<file path="src/rtl/dmem_pkg.sv">
// Shared constants and types for the data-memory arbiter slice.
package dmem_pkg;

  localparam int unsigned ADDR_W = 8;
  localparam int unsigned DATA_W = 16;
  localparam int unsigned DEPTH  = 2 ** ADDR_W;

  typedef enum logic {RUN, CLEAR} arb_state_t;
  typedef enum logic {PORT_A, PORT_B} port_t;

endpackage

</file>
<file path="src/rtl/dmem_arbiter_if.sv">
// Requester, clear-control and memory-side signals of the data-memory arbiter.
interface dmem_arbiter_if;
  import dmem_pkg::*;

  logic              A_req, B_req;
  logic              A_wr, B_wr;
  logic [ADDR_W-1:0] A_addr, B_addr;
  logic [DATA_W-1:0] A_wdata, B_wdata;
  logic              A_gnt, B_gnt;
  logic              A_rvalid, B_rvalid;
  logic [DATA_W-1:0] R_data;
  logic              Clr;
  logic              Busy;
  logic [ADDR_W-1:0] M_addr;
  logic [DATA_W-1:0] M_wdata;
  logic              M_wr;
  logic [DATA_W-1:0] M_rdata;

  modport arb (
    input  A_req, B_req, A_wr, B_wr, A_addr, B_addr, A_wdata, B_wdata, Clr, M_rdata,
    output A_gnt, B_gnt, A_rvalid, B_rvalid, R_data, Busy, M_addr, M_wdata, M_wr
  );

  modport host (
    output A_req, B_req, A_wr, B_wr, A_addr, B_addr, A_wdata, B_wdata, Clr, M_rdata,
    input  A_gnt, B_gnt, A_rvalid, B_rvalid, R_data, Busy, M_addr, M_wdata, M_wr
  );

endinterface

</file>
<file path="src/rtl/dmem_clear_seq.sv">
// Zero-fill address counter; done_c marks the last word of a sweep.
module dmem_clear_seq
  import dmem_pkg::*;
(
  input  logic              clk,
  input  logic              rst_n,
  input  logic              en,
  output logic [ADDR_W-1:0] count,
  output logic              done_c
);

  assign done_c = en && (count == ADDR_W'(DEPTH - 1));

  // Counter parks at zero whenever the sweep is not running.
  always_ff @(posedge clk or negedge rst_n) begin
    if (!rst_n) begin
      count <= '0;
    end else if (!en || done_c) begin
      count <= '0;
    end else begin
      count <= count + ADDR_W'(1);
    end
  end

endmodule

</file>
<file path="src/rtl/dmem_arbiter.sv">
// Round-robin two-port arbiter in front of the single-port data memory.
// Optional zero-fill sequencer is built when DMEM_ARB_CLEAR_EN is defined.
module dmem_arbiter
  import dmem_pkg::*;
(
  input  logic       Clk,
  input  logic       Reset_n,
  dmem_arbiter_if.arb bus
);

  arb_state_t        state, next_state;
  port_t             prio;
  logic [ADDR_W-1:0] addr_q, clr_cnt;
  logic [DATA_W-1:0] wdata_q;
  logic              clr_done;
  logic              a_gnt, b_gnt;
  logic              a_rvalid, b_rvalid;

`ifdef DMEM_ARB_CLEAR_EN
  dmem_clear_seq u_clear_seq (
    .clk    (Clk),
    .rst_n  (Reset_n),
    .en     (state == CLEAR),
    .count  (clr_cnt),
    .done_c (clr_done)
  );

  // Reset lands in CLEAR so every reset release zero-fills the memory.
  always_ff @(posedge Clk or negedge Reset_n) begin
    if (!Reset_n) state <= CLEAR;
    else          state <= next_state;
  end
`else
  logic [1:0] unused_nc;
  assign unused_nc = {bus.Clr, next_state == CLEAR};
  assign clr_cnt   = '0;
  assign clr_done  = 1'b0;
  assign state     = RUN;
`endif

  // Grant selection, memory-side mux and next state.
  always_comb begin
    next_state  = state;
    a_gnt       = 1'b0;
    b_gnt       = 1'b0;
    bus.M_addr  = addr_q;
    bus.M_wdata = wdata_q;
    bus.M_wr    = 1'b0;
    case (state)
      RUN: begin
        if (Reset_n) begin
          if (bus.A_req && (!bus.B_req || prio == PORT_A)) a_gnt = 1'b1;
          else if (bus.B_req)                                b_gnt = 1'b1;
        end
        if (a_gnt) begin
          bus.M_addr  = bus.A_addr;
          bus.M_wdata = bus.A_wdata;
          bus.M_wr    = bus.A_wr;
        end else if (b_gnt) begin
          bus.M_addr  = bus.B_addr;
          bus.M_wdata = bus.B_wdata;
          bus.M_wr    = bus.B_wr;
        end
`ifdef DMEM_ARB_CLEAR_EN
        if (Reset_n && bus.Clr) next_state = CLEAR;
`endif
      end
      CLEAR: begin
        bus.M_addr  = clr_cnt;
        bus.M_wdata = '0;
        bus.M_wr    = Reset_n;
        if (clr_done) next_state = RUN;
      end
      default: next_state = RUN;
    endcase
  end

  // Priority, held bus values and read-valid strobes.
  always_ff @(posedge Clk or negedge Reset_n) begin
    if (!Reset_n) begin
      prio     <= PORT_A;
      addr_q   <= '0;
      wdata_q  <= '0;
      a_rvalid <= 1'b0;
      b_rvalid <= 1'b0;
    end else begin
      if (a_gnt)      prio <= PORT_B;
      else if (b_gnt) prio <= PORT_A;
      addr_q   <= bus.M_addr;
      wdata_q  <= bus.M_wdata;
      a_rvalid <= a_gnt & ~bus.A_wr;
      b_rvalid <= b_gnt & ~bus.B_wr;
    end
  end

  assign bus.A_gnt    = a_gnt;
  assign bus.B_gnt    = b_gnt;
  assign bus.A_rvalid = a_rvalid;
  assign bus.B_rvalid = b_rvalid;
  assign bus.R_data   = bus.M_rdata;
  assign bus.Busy     = (state == CLEAR);

endmodule
</file>
<file path="src/flat_wrapper.sv">
// flat-port wrapper written by rule: the top's interface ports become plain ports
module dmem_arbiter_flat import dmem_pkg::*;
  (Clk, Reset_n, bus_A_req, bus_B_req, bus_A_wr, bus_B_wr, bus_A_addr, bus_B_addr, bus_A_wdata, bus_B_wdata, bus_Clr, bus_M_rdata, bus_A_gnt, bus_B_gnt, bus_A_rvalid, bus_B_rvalid, bus_R_data, bus_Busy, bus_M_addr, bus_M_wdata, bus_M_wr);
  dmem_arbiter_if bus_i ();
  input  logic Clk;
  input  logic Reset_n;
  input wire logic [$bits(bus_i.A_req)-1:0] bus_A_req;
  input wire logic [$bits(bus_i.B_req)-1:0] bus_B_req;
  input wire logic [$bits(bus_i.A_wr)-1:0] bus_A_wr;
  input wire logic [$bits(bus_i.B_wr)-1:0] bus_B_wr;
  input wire logic [$bits(bus_i.A_addr)-1:0] bus_A_addr;
  input wire logic [$bits(bus_i.B_addr)-1:0] bus_B_addr;
  input wire logic [$bits(bus_i.A_wdata)-1:0] bus_A_wdata;
  input wire logic [$bits(bus_i.B_wdata)-1:0] bus_B_wdata;
  input wire logic [$bits(bus_i.Clr)-1:0] bus_Clr;
  input wire logic [$bits(bus_i.M_rdata)-1:0] bus_M_rdata;
  output wire logic [$bits(bus_i.A_gnt)-1:0] bus_A_gnt;
  output wire logic [$bits(bus_i.B_gnt)-1:0] bus_B_gnt;
  output wire logic [$bits(bus_i.A_rvalid)-1:0] bus_A_rvalid;
  output wire logic [$bits(bus_i.B_rvalid)-1:0] bus_B_rvalid;
  output wire logic [$bits(bus_i.R_data)-1:0] bus_R_data;
  output wire logic [$bits(bus_i.Busy)-1:0] bus_Busy;
  output wire logic [$bits(bus_i.M_addr)-1:0] bus_M_addr;
  output wire logic [$bits(bus_i.M_wdata)-1:0] bus_M_wdata;
  output wire logic [$bits(bus_i.M_wr)-1:0] bus_M_wr;
  assign bus_i.A_req = bus_A_req;
  assign bus_i.B_req = bus_B_req;
  assign bus_i.A_wr = bus_A_wr;
  assign bus_i.B_wr = bus_B_wr;
  assign bus_i.A_addr = bus_A_addr;
  assign bus_i.B_addr = bus_B_addr;
  assign bus_i.A_wdata = bus_A_wdata;
  assign bus_i.B_wdata = bus_B_wdata;
  assign bus_i.Clr = bus_Clr;
  assign bus_i.M_rdata = bus_M_rdata;
  assign bus_A_gnt = bus_i.A_gnt;
  assign bus_B_gnt = bus_i.B_gnt;
  assign bus_A_rvalid = bus_i.A_rvalid;
  assign bus_B_rvalid = bus_i.B_rvalid;
  assign bus_R_data = bus_i.R_data;
  assign bus_Busy = bus_i.Busy;
  assign bus_M_addr = bus_i.M_addr;
  assign bus_M_wdata = bus_i.M_wdata;
  assign bus_M_wr = bus_i.M_wr;
  dmem_arbiter u_core (.Clk(Clk), .Reset_n(Reset_n), .bus(bus_i));
endmodule
</file>
<file path="config.mk">
export PLATFORM = ihp-sg13g2
export DESIGN_NAME = dmem_arbiter_flat
export DESIGN_NICKNAME = d
export VERILOG_FILES = /design/src/rtl/dmem_pkg.sv /design/src/rtl/dmem_arbiter_if.sv /design/src/rtl/dmem_clear_seq.sv /design/src/rtl/dmem_arbiter.sv /design/src/flat_wrapper.sv
export SDC_FILE = /design/constraint.sdc
export NUM_CORES = 1
export LEC_CHECK = 0
export BUFFER_PORTS_ARGS = -buffer_cell sg13g2_buf_2
export CELL_PAD_IN_SITES_DETAIL_PLACEMENT = 1
export CELL_PAD_IN_SITES_GLOBAL_PLACEMENT = 1
export CORE_MARGIN = 25
export CORE_UTILIZATION = 37
export CTS_BUF_LIST = sg13g2_buf_2
export CTS_CLUSTER_DIAMETER = 50
export DETAILED_ROUTE_END_ITERATION = 12
export GPL_ROUTABILITY_DRIVEN = 1
export PLACE_DENSITY_LB_ADDON = 0.1
export SLEW_MARGIN = 30
export SYNTH_ARGS = -nofsm -noshare
export SYNTH_HDL_FRONTEND = slang
export SYNTH_HIERARCHICAL = 1
export SYNTH_SLANG_ARGS = --single-unit
export TNS_END_PERCENT = 50
</file>
<file path="constraint.sdc">
create_clock -name Clk -period 2 [get_ports Clk]
set_input_delay 0.4 -clock Clk [delete_from_list [all_inputs] [get_ports Clk]]
set_output_delay 0.4 -clock Clk [all_outputs]
set_load 0.01 [all_outputs]
</file>
<file path="ihp-sg13g2_excerpts/config.mk">
# Excerpt of ihp-sg13g2/config.mk
# The design's config.mk overrides what is set with ?=.
export DONT_USE_CELLS += \
sg13g2_lgcp_1 \
sg13g2_sighold \
sg13g2_slgcp_1 \
sg13g2_dfrbp_2
export CORE_MARGIN ?= 17.5
export PLACE_DENSITY ?= 0.65
export MIN_ROUTING_LAYER    ?= Metal2
export MAX_ROUTING_LAYER    ?= Metal5
</file>
<file path="ihp-sg13g2_excerpts/tech.lef">
# Excerpt of ihp-sg13g2/lef/sg13g2_tech.lef
LAYER Metal2
  TYPE ROUTING ;
  DIRECTION VERTICAL ;
  PITCH 0.48 ;
  WIDTH 0.20 ;
END Metal2
LAYER Metal3
  TYPE ROUTING ;
  DIRECTION HORIZONTAL ;
  PITCH 0.42 ;
  WIDTH 0.20 ;
END Metal3
LAYER Metal4
  TYPE ROUTING ;
  DIRECTION VERTICAL ;
  PITCH 0.48 ;
  WIDTH 0.20 ;
END Metal4
LAYER Metal5
  TYPE ROUTING ;
  DIRECTION HORIZONTAL ;
  PITCH 0.42 ;
  WIDTH 0.20 ;
END Metal5
# Excerpt of ihp-sg13g2/lef/sg13g2_stdcell.lef
SITE CoreSite
  CLASS CORE ;
  SIZE 0.48 BY 3.78 ;
END CoreSite
</file>
<file path="ihp-sg13g2_excerpts/setRC.tcl">
# Excerpt of ihp-sg13g2/setRC.tcl
# Resistance in kohm and capacitance in pF, per um of wire. Final timing uses extracted values instead.
set_layer_rc -layer Metal2 -resistance 2.53519E-03 -capacitance 1.69121E-04
set_layer_rc -layer Metal3 -resistance 1.54329E-03 -capacitance 1.82832E-04
set_layer_rc -layer Metal4 -resistance 6.31424E-04 -capacitance 1.66454E-04
set_layer_rc -layer Metal5 -resistance 6.84051E-04 -capacitance 8.57431E-05
set_wire_rc -signal -resistance 2.07259E-03 -capacitance 1.73072E-04
set_wire_rc -clock -resistance 2.48603E-03 -capacitance 1.44812E-04
</file>
<file path="ihp-sg13g2_excerpts/cells.lib">
/* Parts of the Liberty data used for synthesis and timing (excerpt, values as in the source). It
   holds, for a selection of cell families, the type with the most total area after synthesis (run
   1). It also covers part of the worst setup path after synthesis (run 1). Delay tables are given
   for some arcs of that path, cut to the rows and columns near its slews and loads. Other cells,
   attributes and tables are omitted. */
/* ihp-sg13g2/lib/sg13g2_stdcell_typ_1p20V_25C.lib */
library (sg13g2_stdcell_typ_1p20V_25C) {
  delay_model : table_lookup;
  capacitive_load_unit (1,pf);
  leakage_power_unit : "1pW";
  time_unit : "1ns";
  voltage_unit : "1V";
  nom_temperature : 25;
  nom_voltage : 1.2;
  operating_conditions (sg13g2_stdcell_typ_1p20V_25C) {
    process : 1;
    temperature : 25;
    voltage : 1.2;
  }
  lu_table_template (TIMING_DELAY_7x7ds1) {
    variable_1 : input_net_transition;
    variable_2 : total_output_net_capacitance;
  }
  cell (sg13g2_a21o_1) {
    area : 12.7008;
    cell_leakage_power : 158.296;
    pin (X) {
      direction : "output";
      function : "((A1*A2)+B1)";
      max_capacitance : 0.3;
    }
    pin (A1) {
      direction : "input";
      capacitance : 0.00271758;
    }
    pin (A2) {
      direction : "input";
      capacitance : 0.00280734;
    }
    pin (B1) {
      direction : "input";
      capacitance : 0.00263163;
    }
  }
  cell (sg13g2_buf_4) {
    area : 14.5152;
    pin (X) {
      direction : "output";
      function : "A";
      max_capacitance : 1.2;
      timing () {
        related_pin : "A";
        timing_sense : positive_unate;
        timing_type : combinational;
        cell_rise (TIMING_DELAY_7x7ds1) {
          index_1 ("0.0186, 0.0966, 0.174");
          index_2 ("0.001, 0.0936, 0.156");
          values ( \
            "0.0708627, 0.146472, 0.190494", \
            "0.112562, 0.189354, 0.233147", \
            "0.142069, 0.221334, 0.264958" \
          );
        }
      }
    }
    pin (A) {
      direction : "input";
      capacitance : 0.00370215;
    }
  }
  cell (sg13g2_dfrbpq_1) {
    area : 48.9888;
    cell_leakage_power : 510.516;
    pin (Q) {
      direction : "output";
      function : "IQ";
      max_capacitance : 0.3;
    }
    pin (CLK) {
      direction : "input";
      capacitance : 0.00276968;
    }
    pin (D) {
      direction : "input";
      capacitance : 0.00141962;
    }
    pin (RESET_B) {
      direction : "input";
      capacitance : 0.00508666;
    }
    ff (IQ,IQN) {
      clear : "RESET_B'";
      clocked_on : "CLK";
      next_state : "D";
    }
  }
  cell (sg13g2_nor2b_1) {
    area : 9.072;
    pin (Y) {
      direction : "output";
      function : "!(A+!B_N)";
      max_capacitance : 0.3;
      timing () {
        related_pin : "B_N";
        timing_sense : positive_unate;
        timing_type : combinational;
        cell_rise (TIMING_DELAY_7x7ds1) {
          index_1 ("0.0186, 0.0966, 0.174");
          index_2 ("0.001, 0.0234");
          values ( \
            "0.0718906, 0.203199", \
            "0.105429, 0.236985", \
            "0.126989, 0.258726" \
          );
        }
      }
    }
    pin (A) {
      direction : "input";
      capacitance : 0.00292348;
    }
    pin (B_N) {
      direction : "input";
      capacitance : 0.00226593;
    }
  }
  cell (sg13g2_nor3_2) {
    area : 16.3296;
    pin (Y) {
      direction : "output";
      function : "!(A+B+C)";
      max_capacitance : 0.6;
      timing () {
        related_pin : "C";
        timing_sense : negative_unate;
        timing_type : combinational;
        cell_fall (TIMING_DELAY_7x7ds1) {
          index_1 ("0.0186, 0.0966");
          index_2 ("0.001, 0.0468");
          values ( \
            "0.0219158, 0.0750388", \
            "0.0433905, 0.121461" \
          );
        }
      }
    }
    pin (A) {
      direction : "input";
      capacitance : 0.00575969;
    }
    pin (B) {
      direction : "input";
      capacitance : 0.0057518;
    }
    pin (C) {
      direction : "input";
      capacitance : 0.00557185;
    }
  }
  cell (sg13g2_o21ai_1) {
    area : 9.072;
    cell_leakage_power : 126.64;
    pin (Y) {
      direction : "output";
      function : "!((A1+A2)*B1)";
      max_capacitance : 0.3;
      timing () {
        related_pin : "A1";
        timing_sense : negative_unate;
        timing_type : combinational;
        cell_rise (TIMING_DELAY_7x7ds1) {
          index_1 ("0.0186, 0.0966");
          index_2 ("0.001, 0.0234");
          values ( \
            "0.0668415, 0.223627", \
            "0.0953483, 0.256032" \
          );
        }
      }
    }
    pin (A1) {
      direction : "input";
      capacitance : 0.00337155;
    }
    pin (A2) {
      direction : "input";
      capacitance : 0.0033406;
    }
    pin (B1) {
      direction : "input";
      capacitance : 0.00320963;
    }
  }
}
</file>
# ---- Use of the excerpt's cells after synthesis (run 1)
# cell count area_um2
set synth_cell_usage {}
lappend synth_cell_usage {dfrbpq_1 27 1322.7}
lappend synth_cell_usage {o21ai_1 48 435.5}
lappend synth_cell_usage {a21o_1 26 330.2}
lappend synth_cell_usage {nor3_2 18 293.9}
lappend synth_cell_usage {buf_4 6 87.1}
lappend synth_cell_usage {nor2b_1 1 9.1}
lappend synth_cell_usage {{other types (10)} 73 762.0}
lappend synth_cell_usage {total 199 3240.5}

# ---- Cell delays on the worst setup path before layout (run 1)
# OpenSTA, ideal clock, no wires.
dict set report synth_launch {
  kind {input port to output port}
  port_arrival_ns 0.4000
}
# cell pins edge_in_out input_slew_ns load_cap_pF cell_delay_ns
set synth_path_arcs {}
lappend synth_path_arcs {nor2b_1 {B_N -> Y} {rise -> rise} 0.0000 0.0039 0.0806}
lappend synth_path_arcs {buf_4 {A -> X} {rise -> rise} 0.0566 0.0304 0.1154}
lappend synth_path_arcs {buf_4 {A -> X} {rise -> rise} 0.0483 0.0547 0.1308}
lappend synth_path_arcs {nor3_2 {C -> Y} {rise -> fall} 0.0707 0.0033 0.0397}
lappend synth_path_arcs {o21ai_1 {A1 -> Y} {fall -> rise} 0.0243 0.0114 0.1419}
dict set report synth_path_end {
  t_arrival_ns 0.9086
  required_time_ns 1.6000
  setup_slack_ns 0.6914
}

==> reports/qor.yml, run 1 <==
synthDominantCellAreaShare_pct: 40.8
syn_nets: 270
worst_ep_required_time_ns: 1.60
vias: 1630
initial_core_util_pct: 38.4
maxClockFrequency_mhz: 580
syn_to_final_growth_pct: 18.4
ys_top_cells_by_count: "o21ai_1 (48), dfrbpq_1 (27), a21o_1 (26), nand3_1 (24), buf_1 (19)"
die_area_um2: 20600
hpwl_um: 8520
grt_pass1_vias: 1890
rsz0062_at_grt: "false"
cts_buffers: 5
grt_pass1_wl_um: 14300
fin_skew_ns: 0.00629
timing.final.max_slew_violations: 0
layout_setup_ws_ns: 0.276
netlist_instances: 199
insertion_delay_ns: 0.21
tns_ns: 0
antenna_found_initial: 0
drtIter0Drc: 75
core_area_um2: 8450
drt_first_pass_iters: 3
place.gp.congestion: 0.522
tightest_slew_ns: 0.302
min_period_ns: 1.72
io_buffers: 82
taps: 0
grt_usage_pct: 6.52
cts_hold_buf: 0
numClockSinks: 27
postCtsSetupRepairBufs: 0
postRouteAntennaNets: 0
clockBufferDepth: 2
num_io_pins: 117
fin_hold_ws_ns: 0.309
cts_root_buf: "buf_2"
drcViolationCount: 0
nets: 354
via_per_inst: 5.78
syn-cell-area_um2: 3240
fp-row-count: 24
syn_avg_cell_area_um2: 16.3
relSlewSlack_pct: 87.9
cts_tree: "done"
min_period_over_period_pct: 86.2
synth_cell_types: 16
overflow: 0
postPlaceCellArea_um2: 3780
cp-start-kind: "input port"
status: "complete, no violations"
grt_start_max_net_pins: 9
ys_warn_count: 4
drv_fanout: 0
crit_type: "in2out"
crit_arrival_ns: 1.32
layout-drive-gt1-share_pct: 40.1
ys_ff_latch: 27
p_leak_uw: 0.283
crit_fanout: 8
final_area_um2: 3840
synth.area.top_cells: "dfrbpq_1 (41%), o21ai_1 (13%), a21o_1 (10%), nor3_2 (9.1%), nand3_1 (6.7%)"
synth_area_leader_cell: "dfrbpq_1"
yosysMostFrequentCell: "o21ai_1"
wl_per_cell_um: 34.8
utilization_pct: 45.4
cts_resized: 0
hold_viol_final: 0
peakVddDrop_mv: 2.93
setup_viol: 0
maxCapViolCount: 0
die_y_um: 144
drt_wl_total_um: 9820
htreeDepth: 2
critical_path.endpoint_type: "output pin"
ys_seq_area_share_pct: 40.8
antennaDiodeCount: 0
pre_cts_slack_ns: 0.265
clkSlewWorstSetupHoldPaths_ns: 0.07
hold_class: "in2reg"
die-width_um: 144
ys.flop_type: "dfrbpq_1"
power_density_nw_per_um2: 346
[flip-flops by register name (all words and copies together) (netlist names)]
| register | cells |
|---|---|
| u_core/prio | 1 |
| u_core/addr_q | 8 |
| u_core/wdata_q | 16 |
| u_core/bus.A_rvalid | 1 |
| u_core/bus.B_rvalid | 1 |
[final timing paths]
path                             start                  end  slack, ns  cells past startpoint
min in group asynchronous      Reset_n          u_core/prio       0.41                      1
max in group asynchronous      Reset_n     u_core/addr_q[4]       1.03                      4
setup reg to reg           u_core/prio   u_core/wdata_q[11]       0.96                      4
setup / recovery             bus_B_req       bus_M_wdata[0]       0.28                      7
hold / removal                bus_A_wr  u_core/bus.A_rvalid       0.31                      2
hold reg to reg            u_core/prio          u_core/prio       0.36                      1
[power by group]
group | switching, µW | internal (µW)
Sequential | 13.9 | 819
Clock | 109 | 52.0
Combinational | 184 | 149
Total | 308 | 1020
[critical path, stage by stage]
cell     delay (ns)
buf_2          0.10
buf_1          0.17
buf_1          0.18
a21o_1         0.14
o21ai_1        0.05
o21ai_1        0.15
buf_2          0.13
[cells by family after synthesis]
kind of cell	share of synthesized area, %
other cells	0.224
compound gates	23.6
buf+inv	14.6
flops	40.8
simple gates	20.7
[final cells by class]
class | instances | area (µm²)
clock buffer | 5 | 45.4
tie | 1 | 7.26
multi-input combinational | 133 | 1440
timing repair buffer | 115 | 1020
sequential | 27 | 1320
fill | 616 | 4610
clock inverter | 1 | 5.44
[layout by cell type, fill, tap and decap left out]
cell type / netlist / routed
a21o_1: 26 / 26
and2_1: 2 / 2
and3_1: 1 / 1
buf_1: 19 / 28
buf_2: 4 / 89
buf_4: 6 / 2
buf_8: 9 / 1
dfrbpq_1: 27 / 27
inv_1: 0 / 1
nand2_2: 3 / 3
nand3_1: 24 / 24
nor2_1: 2 / 2
nor2b_1: 1 / 1
nor3_1: 8 / 8
nor3_2: 18 / 18
o21ai_1: 48 / 48
tielo: 1 / 1
[stage by stage]
step / power, µW / std cells
global placement: 1180 / 276
detailed placement: 1190 / 276
global route: 1400 / 282
CTS: 1340 / 282
floorplan: 1050 / 199
finish: 1330 / 282
[per-layer routing]
metal | GRT usage [%] | routed length, µm
Metal5 | 0 | 0
Metal4 | 0 | 3
Metal3 | 10.9 | 4410
Metal2 | 15.7 | 5400
Note: power is estimated with default switching activity, not from simulation.
==> run 2, diff against run 1 <==
--- a/config.mk
+++ b/config.mk
@@ -5,11 +5,12 @@
 export SDC_FILE = /design/constraint.sdc
 export NUM_CORES = 1
 export LEC_CHECK = 0
+export ABC_AREA = 1
 export BUFFER_PORTS_ARGS = -buffer_cell sg13g2_buf_2
 export CELL_PAD_IN_SITES_DETAIL_PLACEMENT = 1
 export CELL_PAD_IN_SITES_GLOBAL_PLACEMENT = 1
 export CORE_MARGIN = 25
-export CORE_UTILIZATION = 37
+export CORE_UTILIZATION = 35
 export CTS_BUF_LIST = sg13g2_buf_2
 export CTS_CLUSTER_DIAMETER = 50
 export DETAILED_ROUTE_END_ITERATION = 12
==> run 2 against run 1 <==
  * Global-route usage shrank 1.2 points
  * Routed wire length shrank 18%
  * Setup slack gained 0.0026 ns
  * Clock skew grew 0.0051 ns
  * Total power shrank 1.1%
  * Register-to-register slack lost 0.06 ns
  * Cell count grew 13%
  * Critical path type unchanged
  * Largest cell class is now registers
==> reports/qor.yml, run 2 <==
min_period_over_period_pct: 86.1
crit_arrival_ns: 1.32
ys_seq_area_share_pct: 43.1
cp-start-kind: "input port"
setup_viol: 0
min_period_ns: 1.72
num_io_pins: 117
critical_path.endpoint_type: "output pin"
clkSlewWorstSetupHoldPaths_ns: 0.07
hold_class: "in2reg"
intPower_uw: 1030
syn_to_final_growth_pct: 21.5
die-width_um: 144
peakVddDrop_mv: 3.38
antennaDiodeCount: 0
utilization_pct: 44.1
drcViolationCount: 0
vias: 1549
postCtsSetupRepairBufs: 0
ys_warn_count: 4
mostFrequentLayoutCell: "buf_2"
antenna_found_initial: 0
p_leak_uw: 0.279
insertion_delay_ns: 0.21
initial_core_util_pct: 36.3
drt_first_pass_iters: 4
ys.flop_type: "dfrbpq_1"
hpwl_um: 6850
fp-row-count: 24
grt_pass1_vias: 1729
p_switching_uw: 283
tightest_slew_ns: 0.220
core_area_um2: 8450
drv_fanout: 0
pwr-share-clk_pct: 12.8
cts_hold_buf: 0
taps: 0
timing.final.max_slew_violations: 0
status: "complete, no violations"
cts_tree: "done"
grt_usage_pct: 5.35
p_seq_share_pct: 63.0
cts_resized: 0
relSlewSlack_pct: 91.2
postRouteAntennaNets: 0
clockBufferDepth: 2
wl_per_cell_um: 25.3
power_density_nw_per_um2: 352
layout-drive-gt1-share_pct: 29.7
maxClockFrequency_mhz: 581
ys_ff_latch: 27
largest_reg_flops: 16
rsz0062_at_grt: "false"
power_frac_comb_pct: 24.2
swShare_pct: 21.6
crit_fanout: 8
largest-register: "u_core/wdata_q"
postPlaceCellArea_um2: 3670
place.gp.congestion: 0.518
synth.area.top_cells: "dfrbpq_1 (43%), nand2_1 (17%), nor2b_1 (7.4%), nand2b_1 (7.1%), nand3_1 (7.1%)"
yosysMostFrequentCell: "nand2_1"
synth_cell_types: 17
synth_area_leader_cell: "dfrbpq_1"
maxCapViolCount: 0
synthDominantCellAreaShare_pct: 43.1
final_area_um2: 3720
grt_pass1_wl_um: 11800
cts_buffers: 5
ys_top_cells_by_count: "nand2_1 (73), dfrbpq_1 (27), inv_1 (26), nor2b_1 (25)"
tns_ns: 0
top_regs: "u_core/wdata_q: 16 flops, u_core/addr_q: 8 flops"
nets: 392
numClockSinks: 27
io_buffers: 82
syn_avg_cell_area_um2: 12.9
cts_root_buf: "buf_2"
via_per_inst: 4.84
netlist_instances: 238
crit_type: "in2out"
syn-cell-area_um2: 3070
final_cell_mix: "buf_2 (89), nand2_1 (73), inv_1 (27), dfrbpq_1 (27), nor2b_1 (25)"
drt_wl_total_um: 8090
syn_nets: 309
worst_ep_required_time_ns: 1.60
die_y_um: 144
drtIter0Drc: 52
overflow: 0
htreeDepth: 2
fin_skew_ns: 0.0114
grt_start_max_net_pins: 9
hold_viol_final: 0
die_area_um2: 20600
## run 2: cells by family (layout without fill, tap and decap cells)
kind of cell / after synthesis / after routing / synth area share (%)
compound gates: 2 / 2 / 0.710
buf+inv: 56 / 138 / 15.0
other cells: 1 / 1 / 0.237
flops: 27 / 27 / 43.1
simple gates: 152 / 152 / 40.9
## run 2: critical path: stages
cell and delay, ns:
buf_2 0.07, nand2_2 0.05, nand2_2 0.08, buf_1 0.18
buf_1 0.19, nand3_1 0.10, nand2_1 0.07, nand2_1 0.07
buf_2 0.10
## run 2: final cells by class
cell class | count | area (µm²)
clock buffers | 5 | 45.4
clock inverters | 1 | 5.44
fillers | 665 | 4720
inverters | 27 | 152
multi-input cells | 154 | 1280
flip-flops and latches | 27 | 1320
tie cells | 1 | 7.26
repair buffers | 105 | 914
## run 2: worst paths after layout
path / start / to / slack (ns) / cells after the start
min in group asynchronous: Reset_n / u_core/wdata_q[7] / 0.40 / 1
max: bus_B_req / bus_M_wdata[1] / 0.28 / 9
min: bus_A_wr / u_core/bus.A_rvalid / 0.30 / 2
min reg2reg: u_core/prio / u_core/prio / 0.34 / 1
max in group asynchronous: Reset_n / u_core/wdata_q[15] / 1.04 / 3
max reg2reg: u_core/prio / u_core/wdata_q[1] / 0.90 / 7
## run 2: routing by layer
layer	up-vias	track usage [%]	routed length [µm]
Metal5	-	0	0
Metal2	671	13.3	4520
Metal4	0	0.0460	4
Metal1	874	-	-
Metal3	4	8.63	3570
## run 2: power by group through the flow
stage	sequential, µW	clock (µW)	combinational [µW]
2_1_floorplan	839	0	198
3_3_place_gp	840	0	321
3_5_place_dp	842	0	324
4_1_cts	827	174	327
5_1_grt	831	196	358
6_report	827	167	318
## run 2: through the flow
stage / hold slack, ns / total power, µW / cells / worst slack, ns
2_1_floorplan: 0.301 / 1040 / 238 / 0.711
3_3_place_gp: 0.312 / 1160 / 314 / 0.257
3_5_place_dp: 0.315 / 1170 / 314 / 0.258
4_1_cts: 0.290 / 1330 / 320 / 0.246
5_1_grt: 0.278 / 1390 / 320 / 0.117
6_report: 0.302 / 1310 / 320 / 0.278
==> run 3, diff against run 2 <==
--- a/config.mk
+++ b/config.mk
@@ -19,6 +19,5 @@
 export SLEW_MARGIN = 30
 export SYNTH_ARGS = -nofsm -noshare
 export SYNTH_HDL_FRONTEND = slang
-export SYNTH_HIERARCHICAL = 1
 export SYNTH_SLANG_ARGS = --single-unit
 export TNS_END_PERCENT = 50
==> run 3 against run 2 <==
  * Flip-flop and latch count unchanged
  * Via count up 0.45%
  * Sequential share of layout area about the same
  * Cell count unchanged
  * Largest power group unchanged
  * Worst hold slack better by 0.0016 ns
  * Highest routed layer unchanged
==> reports/qor.yml, run 3 <==
place.gp.congestion: 0.503
hold_class: "in2reg"
cts_tree: "done"
status: "complete, no violations"
insertion_delay_ns: 0.21
crit_arrival_ns: 1.38
cts_resized: 0
grt_start_max_net_pins: 9
netlist_instances: 238
cts_hold_buf: 0
syn_avg_cell_area_um2: 12.9
fin_skew_ns: 0.00564
utilization_pct: 44.1
critical_path_buf_inv_count: 4
crit_chain: "buf_2 > nand2_2 > nand2_2 > nor2b_2 > buf_1 > buf_1 > nor2b_1 > nand2_1 > nand2_1 > buf_2"
ys_ff_latch: 27
path_delay_family: "buffers and inverters"
antennaDiodeCount: 0
syn_nets: 309
ys.flop_type: "dfrbpq_1"
die_area_um2: 20600
hold_viol_final: 0
synth_area_leader_cell: "dfrbpq_1"
reg2reg_slack_ns: 0.87
crit_slowest_cell: "buf_1"
postRouteAntennaNets: 0
wl_per_cell_um: 24.2
clkSlewWorstSetupHoldPaths_ns: 0.07
clockBufferDepth: 2
peakVddDrop_mv: 3.09
maxClockFrequency_mhz: 561
overflow: 0
power.total_uw: 1310
layout-drive-gt1-share_pct: 29.4
cts_root_buf: "buf_2"
relSlewSlack_pct: 91.0
ys_warn_count: 1
syn_to_final_growth_pct: 21.4
drv_fanout: 0
drtIter0Drc: 58
top_regs: "u_core.wdata_q: 16 flops, u_core.addr_q: 8 flops"
io_buffers: 82
syn-cell-area_um2: 3070
p_leak_uw: 0.281
hpwl_um: 6630
synth_cell_types: 17
fp-row-count: 24
grt_usage_pct: 5.21
crit_type: "in2out"
antenna_found_initial: 0
yosysMostFrequentCell: "nand2_1"
core_area_um2: 8450
route.metal3.wl_um: 3340
power_density_nw_per_um2: 351
synth.area.top_cells: "dfrbpq_1 (43%), nand2_1 (17%), nor2b_1 (7.4%), nand2b_1 (7.1%), nand3_1 (7.1%)"
nets: 392
grt_pass1_vias: 1698
rsz0062_at_grt: "false"
ys_top_cells_by_count: "nand2_1 (73), dfrbpq_1 (27), inv_1 (26), nor2b_1 (25)"
cp-start-kind: "input port"
grt_pass1_wl_um: 11500
final_cell_mix: "buf_2 (88), nand2_1 (73), inv_1 (27), dfrbpq_1 (27), nor2b_1 (25)"
num_io_pins: 117
dr_wl_metal4_um: 53
die_y_um: 144
worst_ep_required_time_ns: 1.60
htreeDepth: 2
tns_ns: 0
max_stage_delay_ns: 0.19
synthDominantCellAreaShare_pct: 43.1
timing.final.max_slew_violations: 0
drt_first_pass_iters: 4
ys_seq_area_share_pct: 43.1
largest-register: "u_core.wdata_q"
tightest_slew_ns: 0.225
via_per_inst: 4.86
min_period_ns: 1.78
mostFrequentLayoutCell: "buf_2"
initial_core_util_pct: 36.3
critical_path.endpoint_type: "output pin"
taps: 0
wl_metal2_um: 4360
drt_wl_total_um: 7760
crit_fanout: 8
setup_viol: 0
maxCapViolCount: 0
postCtsSetupRepairBufs: 0
vias: 1556
min_period_over_period_pct: 89.1
die-width_um: 144
cts_buffers: 5
numClockSinks: 27
drcViolationCount: 0
largest_reg_flops: 16
## run 3: changes by cell type in the layout (fill, tap and decap cells not counted)
cell   delta
buf_2     -1
buf_1     +1
## run 3: routing by layer
metal   global-route usage, %  part of all wire [%]
Metal5                      0                     0
Metal4                      0                  0.68
Metal3                   8.08                    43
Metal2                   13.4                    56
## run 3: path summary, 6_finish.rpt
kind                              from             endpoint  depth (start not counted)
max                          bus_B_req      bus_M_wdata[12]                         10
min                           bus_A_wr  u_core.bus.A_rvalid                          2
max reg2reg                u_core.prio   u_core.wdata_q[12]                          8
min reg2reg                u_core.prio          u_core.prio                          1
max in group asynchronous      Reset_n    u_core.wdata_q[0]                          4
min in group asynchronous      Reset_n          u_core.prio                          1
## run 3: layout make-up
class                      instances  area (µm²)
multi-input combinational        154        1280
timing repair buffer             105         913
tie                                1        7.26
inverter                          27         152
sequential                        27        1320
fill                             653        4720
clock buffer                       5        45.4
clock inverter                     1        5.44
## run 3: kinds of logic after synthesis
logic type | share of synthesized area, %
AND/OR/NAND/NOR | 40.9
other | 0.237
flip-flops | 43.1
buffers and inverters | 15.0
AO/OA/AOI/OAI | 0.710
## run 3: power by group
group | total [µW] | switching (µW) | internal (µW)
logic | 318 | 157 | 161
clock network | 160 | 108 | 52.0
registers | 827 | 10.6 | 817
## run 3: worst register-to-register path, stage delays in order, from the launching register on
cell and delay, ns:
dfrbpq_1 0.20, nand2_2 0.04, nand2_2 0.12, nor2b_2 0.09, buf_1 0.19, buf_1 0.19
nor2b_1 0.07, nand2_1 0.05, nand2_1 0.07
## run 3: metrics by stage
stage	cell area, µm²	worst slack, ns	std cells	hold slack [ns]
floorplan	3070	0.711	238	0.301
global placement	3670	0.216	314	0.308
detailed placement	3670	0.180	314	0.313
CTS	3720	0.185	320	0.285
global route	3720	0.0849	320	0.277
finish	3720	0.219	320	0.304
